## src/rtl/fifo_byte_packer.sv

```systemverilog
// Packs bytes read from a synchronous FIFO into PACK-lane words with a lane-valid mask.
// A flush emits a partially filled word once any in-flight byte has landed.
module fifo_byte_packer #(
  parameter int DATA_WIDTH = 8,
  parameter int PACK       = 4
) (
  input  logic                       clk,
  input  logic                       rst_n,
  input  logic                       empty,
  output logic                       ren,
  input  logic [DATA_WIDTH-1:0]      rdata,
  input  logic                       flush,
  output logic                       m_valid,
  input  logic                       m_ready,
  output logic [DATA_WIDTH*PACK-1:0] m_data,
  output logic [PACK-1:0]            m_keep,
  output logic                       busy
);

  localparam int CW = $clog2(PACK) + 1;
  localparam int WW = DATA_WIDTH * PACK;
  localparam logic [0:0] FILL  = 1'b0;
  localparam logic [0:0] DRAIN = 1'b1;
  localparam logic [CW-1:0] CNT_FULL = CW'(PACK);

  logic [0:0]      state_q, state_d;
  logic [CW-1:0]   cnt_q, cnt_d;
  logic            pend_q, pend_d;
  logic [WW-1:0]   acc_q, acc_d;
  logic            m_valid_q, m_valid_d;
  logic [WW-1:0]   m_data_q, m_data_d;
  logic [PACK-1:0] m_keep_q, m_keep_d;
  logic            busy_q, busy_d;

  logic            ren_s;
  logic            out_free_s;
  logic            emit_s;
  logic [CW-1:0]   cnt_land_s;
  logic [WW-1:0]   acc_land_s;

  function automatic logic [PACK-1:0] keep_mask(input logic [CW-1:0] n);
    logic [PACK:0] m;
    m = ({{PACK{1'b0}}, 1'b1} << n) - {{PACK{1'b0}}, 1'b1};
    return m[PACK-1:0];
  endfunction

  // Read request: only while filling and with room for every outstanding byte.
  always_comb begin
    ren_s = 1'b0;
    if (rst_n && !empty && (state_q == FILL) && ((cnt_q + CW'(pend_q)) < CNT_FULL)) begin
      ren_s = 1'b1;
    end else begin
      ren_s = 1'b0;
    end
  end

  // Accumulator view after this cycle's landing byte; cnt may reach PACK while a full word waits.
  always_comb begin
    acc_land_s = acc_q;
    cnt_land_s = cnt_q;
    if (pend_q) begin
      for (int i = 0; i < PACK; i++) begin
        if (cnt_q == CW'(i)) begin
          acc_land_s[i*DATA_WIDTH +: DATA_WIDTH] = rdata;
        end else begin
          acc_land_s[i*DATA_WIDTH +: DATA_WIDTH] = acc_q[i*DATA_WIDTH +: DATA_WIDTH];
        end
      end
      cnt_land_s = cnt_q + CW'(1);
    end else begin
      cnt_land_s = cnt_q;
    end
  end

  // State machine, output-register loading and busy tracking.
  always_comb begin
    out_free_s = !m_valid_q || m_ready;
    emit_s     = 1'b0;
    state_d    = state_q;
    cnt_d      = cnt_land_s;
    acc_d      = acc_land_s;
    pend_d     = ren_s;
    m_valid_d  = m_valid_q && !m_ready;
    m_data_d   = m_data_q;
    m_keep_d   = m_keep_q;
    case (state_q)
      FILL: begin
        if ((cnt_land_s == CNT_FULL) && out_free_s) begin
          emit_s = 1'b1;
        end else begin
          emit_s = 1'b0;
        end
        if (flush && ((cnt_q + CW'(pend_q)) != CW'(0))) begin
          state_d = DRAIN;
        end else begin
          state_d = FILL;
        end
      end
      DRAIN: begin
        if (out_free_s) begin
          emit_s  = (cnt_land_s != CW'(0));
          state_d = FILL;
        end else begin
          emit_s  = 1'b0;
          state_d = DRAIN;
        end
      end
      default: begin
        emit_s  = 1'b0;
        state_d = FILL;
      end
    endcase
    if (emit_s) begin
      m_valid_d = 1'b1;
      m_data_d  = acc_land_s;
      m_keep_d  = keep_mask(cnt_land_s);
      cnt_d     = CW'(0);
      acc_d     = '0;
    end else begin
      cnt_d     = cnt_land_s;
    end
    busy_d = (cnt_d != CW'(0)) || pend_d || m_valid_d || (state_d == DRAIN);
  end

  // State registers.
  always_ff @(posedge clk or negedge rst_n) begin
    if (!rst_n) begin
      state_q   <= FILL;
      cnt_q     <= CW'(0);
      pend_q    <= 1'b0;
      acc_q     <= '0;
      m_valid_q <= 1'b0;
      m_data_q  <= '0;
      m_keep_q  <= '0;
      busy_q    <= 1'b0;
    end else begin
      state_q   <= state_d;
      cnt_q     <= cnt_d;
      pend_q    <= pend_d;
      acc_q     <= acc_d;
      m_valid_q <= m_valid_d;
      m_data_q  <= m_data_d;
      m_keep_q  <= m_keep_d;
      busy_q    <= busy_d;
    end
  end

  assign ren     = ren_s;
  assign m_valid = m_valid_q;
  assign m_data  = m_data_q;
  assign m_keep  = m_keep_q;
  assign busy    = busy_q;

endmodule

```

## config.mk

```make
export PLATFORM = ihp-sg13g2
export DESIGN_NAME = fifo_byte_packer
export DESIGN_NICKNAME = d
export VERILOG_FILES = /design/src/rtl/fifo_byte_packer.sv
export SDC_FILE = /design/constraint.sdc
export NUM_CORES = 1
export LEC_CHECK = 0
export ABC_AREA = 1
export BUFFER_PORTS_ARGS = -buffer_cell sg13g2_buf_4
export CORE_MARGIN = 18
export CORE_UTILIZATION = 50
export DETAILED_ROUTE_END_ITERATION = 16
export PLACE_DENSITY = 0.73
export SETUP_SLACK_MARGIN = 0.3
export SLEW_MARGIN = 25
export SYNTH_ARGS = -nofsm -noshare
export SYNTH_HDL_FRONTEND = slang
export SYNTH_SLANG_ARGS = --single-unit
export TNS_END_PERCENT = 1
```

## constraint.sdc

```tcl
create_clock -name clk -period 2.6 [get_ports clk]
set_input_delay 0.39 -clock clk [delete_from_list [all_inputs] [get_ports clk]]
set_output_delay 0.39 -clock clk [all_outputs]
set_load 0.01 [all_outputs]
```

==> summary.txt, run 1 <==
Yosys
  – Sequential element share of the synthesized area: 58.6%
  – Yosys warns: 1
  – FF+latch count, synth: 75
  – Synthesized area: 6270 µm²
  – Unique masters post-synth: 21
  – Syn Area/Cell: 18.2 µm²
  – Gate Count Post-Synth: 344
  – Synthesized Nets: 357

Routing
  – Post-route DRC: 0
  – Routed vias/inst: 5.72
  – Drt total wl: 10,200 µm
  – Routed Antenna Nets: 0
  – Drt pass-1 iters: 4
  – Routed len/inst: 23.4 µm
  – Initial drt markers: 126
  – Vias: 2,499

GRT
  – Tot GR Track Use: 6.89%
  – Vias in the first global route: 2,649
  – Pin count of the biggest net entering global routing: 17
  – First-pass GRT wire length: 16,600 µm
  – Total grt overflow: 0
  – Initial antenna violation count: 0

Place
  – Placed insts: 415
  – Detailed placement HPWL: 7880 µm
  – Routability cong.: 0.490
  – Buffers added on ports: 51

Critical path
  – Kind of critical path: reg -> reg
  – Startpoint Class: register
  – CP arrival: 1940 ps
  – Crit path capture type: register
  – Crit-path max FO: 8
  – CP required: 2820 ps

Clocking
  – Clock transition at path regs: 30 ps
  – Hold Buf Count CTS: 0
  – CTS resizes: 0
  – Clock root buffer: buf_4
  – Clock Latency Late Sink: 340 ps
  – Post-CTS Setup Inserts: 0
  – Max clock buf depth: 2
  – Num CTS Buffers: 17
  – CTS tree: done
  – Clock Sinks: 75
  – # H-tree levels: 4

Floorplanning
  – I/O Pins: 52
  – Die height: 148 µm
  – FP Rows: 29
  – Die area: 21,900 µm²
  – Num tapcells: 0
  – Die span in x: 148 µm
  – Initial cell density of the core: 51.3%
  – Total core area: 12,200 µm²

Outcome
  – Status: finished with violations
  – Violated checks: max-fanout violations

Flow run
  – Max capacitance violation total: 0

Timing
  – Max-fanout violation count: 1
  – Hold violation total from the final report: 0
  – RSZ-0062 raised after global routing: false
  – Slew @ Worst Pin: 419 ps
  – Final Skew: 6.08 ps
  – Slew headroom: 83.3%
  – Final Slew Violations: 0
  – Crit path time final: 1720 ps
  – Setup violations, final: 0
  – Final worst-path cycle share: 66.1%
  – Setup TNS: 0 ps
  – Fmax: 582 MHz
  – Hold slack: 242 ps

Final layout
  – Antenna Diode Count: 0
  – Share of cells above drive strength 1: 28.4%
  – Leading cell type in the layout, fill and taps excluded: nand2_1
  – Final cell count without fillers: 437
  – Final-layout fill cell count: 645
  – Nets@finish: 447
  – Area growth, synth to finish: 17.1%
  – Commonest non-fill, non-tap cells in the layout: nand2_1 (84), dfrbpq_1 (75), buf_4 (52)

Min path
  – HP Class: in -> reg

Pwr
  – Overall power: 3.83 mW
  – Leakage power: 348 nW
  – Power Dens Cells: 522 nW/µm²
  – Maximum vdd drop: 8.82 mV
sequential cells by signal (all words and copies together), names as in the netlist:
signal and flops:
acc_q 32, busy 1, cnt_q 3, m_data 32
m_keep 4, m_valid 1, pend_q 1, state_q 1
cell families after synthesis:
logic type / Yosys count / synth area share [%]
compound gates: 35 / 5.07
xor+xnor: 2 / 0.463
buf+inv: 32 / 7.18
flops: 75 / 58.6
simple gates: 200 / 28.6
worst paths after layout:
path                           start  slack [ps]  cells after the start         end
min                            flush         240                      3     state_q
max in group asynchronous      rst_n        1440                      5    acc_q[8]
max reg2reg                 cnt_q[0]         880                      8  m_data[28]
min reg2reg                m_data[7]         290                      2   m_data[7]
max                         cnt_q[0]         880                      8  m_data[28]
min in group asynchronous      rst_n         250                      1  m_data[18]
layout make-up:
type / count / area [µm²] / share of cell area [%]
Sequential cell: 75 / 3670 / 50.1
Multi-Input combinational cell: 237 / 2140 / 29.2
Timing Repair Buffer: 89 / 1020 / 13.8
Clock buffer: 17 / 392 / 5.34
Inverter: 14 / 88.9 / 1.21
Clock inverter: 5 / 27.2 / 0.371
synthesized netlist by cell type:
cell type | instances | area share (%)
nand4_1 | 1 | 0.17
nor2b_2 | 20 | 4.1
nand2b_1 | 2 | 0.29
nor2b_1 | 13 | 1.9
xnor2_1 | 1 | 0.23
buf_16 | 3 | 2.2
nand3_1 | 39 | 5.6
buf_1 | 7 | 0.81
nand2_2 | 34 | 5.9
dfrbpq_1 | 75 | 59
a21oi_1 | 1 | 0.14
nand2_1 | 84 | 9.7
nand3b_1 | 1 | 0.20
o21ai_1 | 34 | 4.9
nor2_2 | 1 | 0.17
nor2_1 | 5 | 0.58
xor2_1 | 1 | 0.23
inv_8 | 1 | 0.29
buf_8 | 7 | 2.6
buf_2 | 1 | 0.14
inv_1 | 13 | 1.1
power by group:
| group | switching, mW | internal, mW | total [mW] |
|---|---|---|---|
| combinational | 0.602 | 0.400 | 1.00 |
| clock | 0.306 | 0.469 | 0.775 |
| sequential | 0.0874 | 1.97 | 2.06 |
stage by stage:
step           util (%)  setup WS [ps]  cell area [µm²]
2_1_floorplan         -           1530             6270
5_1_grt            60.1            724             7340
4_1_cts            60.1            869             7340
3_5_place_dp       56.7            870             6920
3_3_place_gp       56.7            933             6920
6_report           60.1            881             7340
critical path, cell delays in order (launching register included):
cell	delay [ps]
dfrbpq_1	210
nand3_1	180
xnor2_1	200
nand2_2	70
nand3_1	350
buf_1	270
buf_1	220
nand2_2	60
nand2_1	50
routing by layer:
layer	share of wire [%]	wire length (µm)	GRT usage (%)
Metal2	55	5590	17.6
Metal3	44	4490	10.7
Metal4	1.4	142	0
Metal5	0	0	0
(Power assumes the default switching activity.)
==> inputs of run 2 (changes only) <==
- ABC_AREA: 1 -> 0
- PLACE_DENSITY: 0.73 -> 0.74
- clock period: 2.6 -> 1.6 ns (I/O delays scaled with it)
==> run 2 against run 1 <==
The run still ends with max-fanout violations unresolved. Critical endpoint is now ren. Clock skew fell by 2.8 ps. Power rose by 74%. Core utilization rose by 1.7 points. Wire length fell by 10%. Global-route usage fell by 0.46 points. Design area fell by 3.7%. First-iteration DRC count fell by 21%.
==> summary.txt, run 2 <==
Final layout
  – Antenna Diode Count: 0
  – Fin area: 7070 µm²
  – Final-layout fill cell count: 564
  – Area growth, synth to finish: 20.5%
  – Fin util: 61.9%
  – Multi-input gate area: 1910 µm²
  – Register area: 3680 µm²
  – Share of cells above drive strength 1: 29.2%
  – Nets@finish: 335
  – Commonest non-fill, non-tap cells in the layout: dfrbpq_1 (72), mux2_1 (57), buf_4 (53)
  – Leading cell type in the layout, fill and taps excluded: dfrbpq_1

Yosys
  – Yosys top cell area share: 62.6%
  – Unique masters post-synth: 30
  – Synth Flop Type: dfrbpq_1
  – Gate Count Post-Synth: 227
  – Area contributors post-synth: dfrbpq_1 (63%), mux2_1 (18%), and2_1 (5.1%)
  – Yosys warns: 1
  – Top cells by count, synth: dfrbpq_1 (75), mux2_1 (57), and2_1 (33)
  – Syn Area/Cell: 25.8 µm²
  – Synthesized Nets: 240
  – Cell taking the most area after synthesis: dfrbpq_1
  – Synthesized area: 5870 µm²
  – Most numerous cell in the Yosys netlist: dfrbpq_1
  – FF+latch count, synth: 75
  – Sequential element share of the synthesized area: 62.6%

Timing
  – Max-fanout violation count: 1
  – Hold violation total from the final report: 0
  – Final WS setup: 317 ps
  – Slew @ Worst Pin: 242 ps
  – RSZ-0062 raised after global routing: true
  – Final Skew: 3.23 ps
  – Setup violations, final: 0
  – Crit path time final: 1280 ps
  – Slew headroom: 90.3%
  – Final Slew Violations: 0
  – Fmax: 779 MHz
  – Final worst-path cycle share: 80.2%
  – Setup TNS: 0 ps

Critical path
  – Crit-path max FO: 6
  – Slowest CP cell: dfrbpq_2
  – CP required: 1360 ps
  – Startpoint Class: register
  – Crit-path max cell delay: 210 ps
  – Crit path capture type: output port
  – Kind of critical path: reg -> out
  – CP arrival: 1040 ps
  – Crit-path cells: and3_2, xor2_1, nor2b_1, buf_4

Outcome
  – Status: finished with violations
  – Violated checks: max-fanout violations

GRT
  – First-pass GRT wire length: 14,700 µm
  – Total grt overflow: 0
  – Vias in the first global route: 2,150
  – Initial antenna violation count: 0
  – Pin count of the biggest net entering global routing: 17
  – Tot GR Track Use: 6.42%

Pwr
  – Sequential power share: 52.9%
  – Switching Fraction: 21.0%
  – Clk pwr share: 18.7%
  – Power Dens Cells: 942 nW/µm²
  – Maximum vdd drop: 6.03 mV
  – Int Pwr: 5.26 mW
  – Leakage power: 323 nW
  – Power share of the combinational group: 28.5%
  – Sw power: 1.40 mW

Clocking
  – Num CTS Buffers: 17
  – # H-tree levels: 4
  – Hold Buf Count CTS: 0
  – CTS tree: done
  – Clock root buffer: buf_4
  – Clock transition at path regs: 30 ps
  – Clock Sinks: 75
  – Max clock buf depth: 2
  – Clock Latency Late Sink: 340 ps

Place
  – Buffers added on ports: 51
  – Placed cell areas: 6580 µm²
  – Routability cong.: 0.484
  – Pre-CTS setup slack: 183 ps
  – Detailed placement HPWL: 6860 µm

Floorplanning
  – FP Rows: 28
  – I/O Pins: 52
  – Die area: 20,800 µm²
  – Die span in x: 144 µm
  – Total core area: 11,400 µm²
  – Num tapcells: 0
  – Initial cell density of the core: 51.3%
  – Die height: 144 µm

Routing
  – Routed Antenna Nets: 0
  – Routed vias/inst: 5.95
  – Vias: 1,935
  – Routed len/inst: 28.2 µm
  – Drt total wl: 9180 µm
  – Post-route DRC: 0
  – Drt pass-1 iters: 4
  – Initial drt markers: 99

Flow run
  – Max capacitance violation total: 0

Min path
  – HP Class: in -> reg
-- run 2: final timing paths --
kind | slack [ps] | cells past startpoint | start | end
worst max-delay path | 320 | 4 | pend_q | ren
worst min-delay path | 80 | 3 | flush | state_q
worst max register to register | 350 | 6 | cnt_q[2] | m_data[13]
worst min register to register | 290 | 1 | m_keep[0] | m_keep[0]
max in group asynchronous | 780 | 4 | rst_n | m_data[10]
min in group asynchronous | 110 | 1 | rst_n | acc_q[21]
-- run 2: area by class of cell --
type	instances	share of cell area [%]
inverters	1	0.0770
multi-input cells	138	27.1
clock buffers	17	5.54
repair buffers	89	14.9
clock inverters	5	0.385
flip-flops and latches	75	52.0
-- run 2: kinds of logic after synthesis --
logic type | synth area share (%)
buffers and inverters | 4.76
muxes | 21.0
xor gates and xnor gates | 0.742
AOI/OAI and AO/OA | 0.804
and+or+nand+nor | 10.0
DFF | 62.6
-- run 2: metal layers --
metal,wire [µm],track usage [%]
Metal5,0,0
Metal2,4930,16.2
Metal3,4090,10.2
Metal4,165,0
-- run 2: metrics by stage --
step                      power [mW]  hold WS, ps  instances
after detailed placement        5.43          286        295
after CTS                       6.69         63.0        319
final                           6.66         76.1        325
after global routing            7.00         57.1        325
after floorplan                 4.98          289        227
after global placement          5.39          277        295
-- run 2: what timing repair did --
action | in CTS | in global routing
setup buffers | 2 | 6
gates cloned | 0 | 0
hold endpoints to repair | 0 | 0
resized for setup | 4 | 3
pin swaps | 0 | 2
endpoints found under the setup margin | 29 | 55
-- run 2: power groups by stage --
| stage | combinational, mW | clock, mW | sequential (mW) |
|---|---|---|---|
| floorplan | 1.42 | 0 | 3.56 |
| global placement | 1.84 | 0 | 3.55 |
| detailed placement | 1.87 | 0 | 3.57 |
| CTS | 1.89 | 1.26 | 3.54 |
| global route | 2.08 | 1.35 | 3.57 |
| finish | 1.90 | 1.24 | 3.52 |
-- run 2: critical path: cells and delay by family, from the launching register on --
kind / cells / cell delay (ps)
buf+inv: 1 / 120
xor+xnor: 1 / 110
simple gates: 2 / 270
flops: 1 / 210
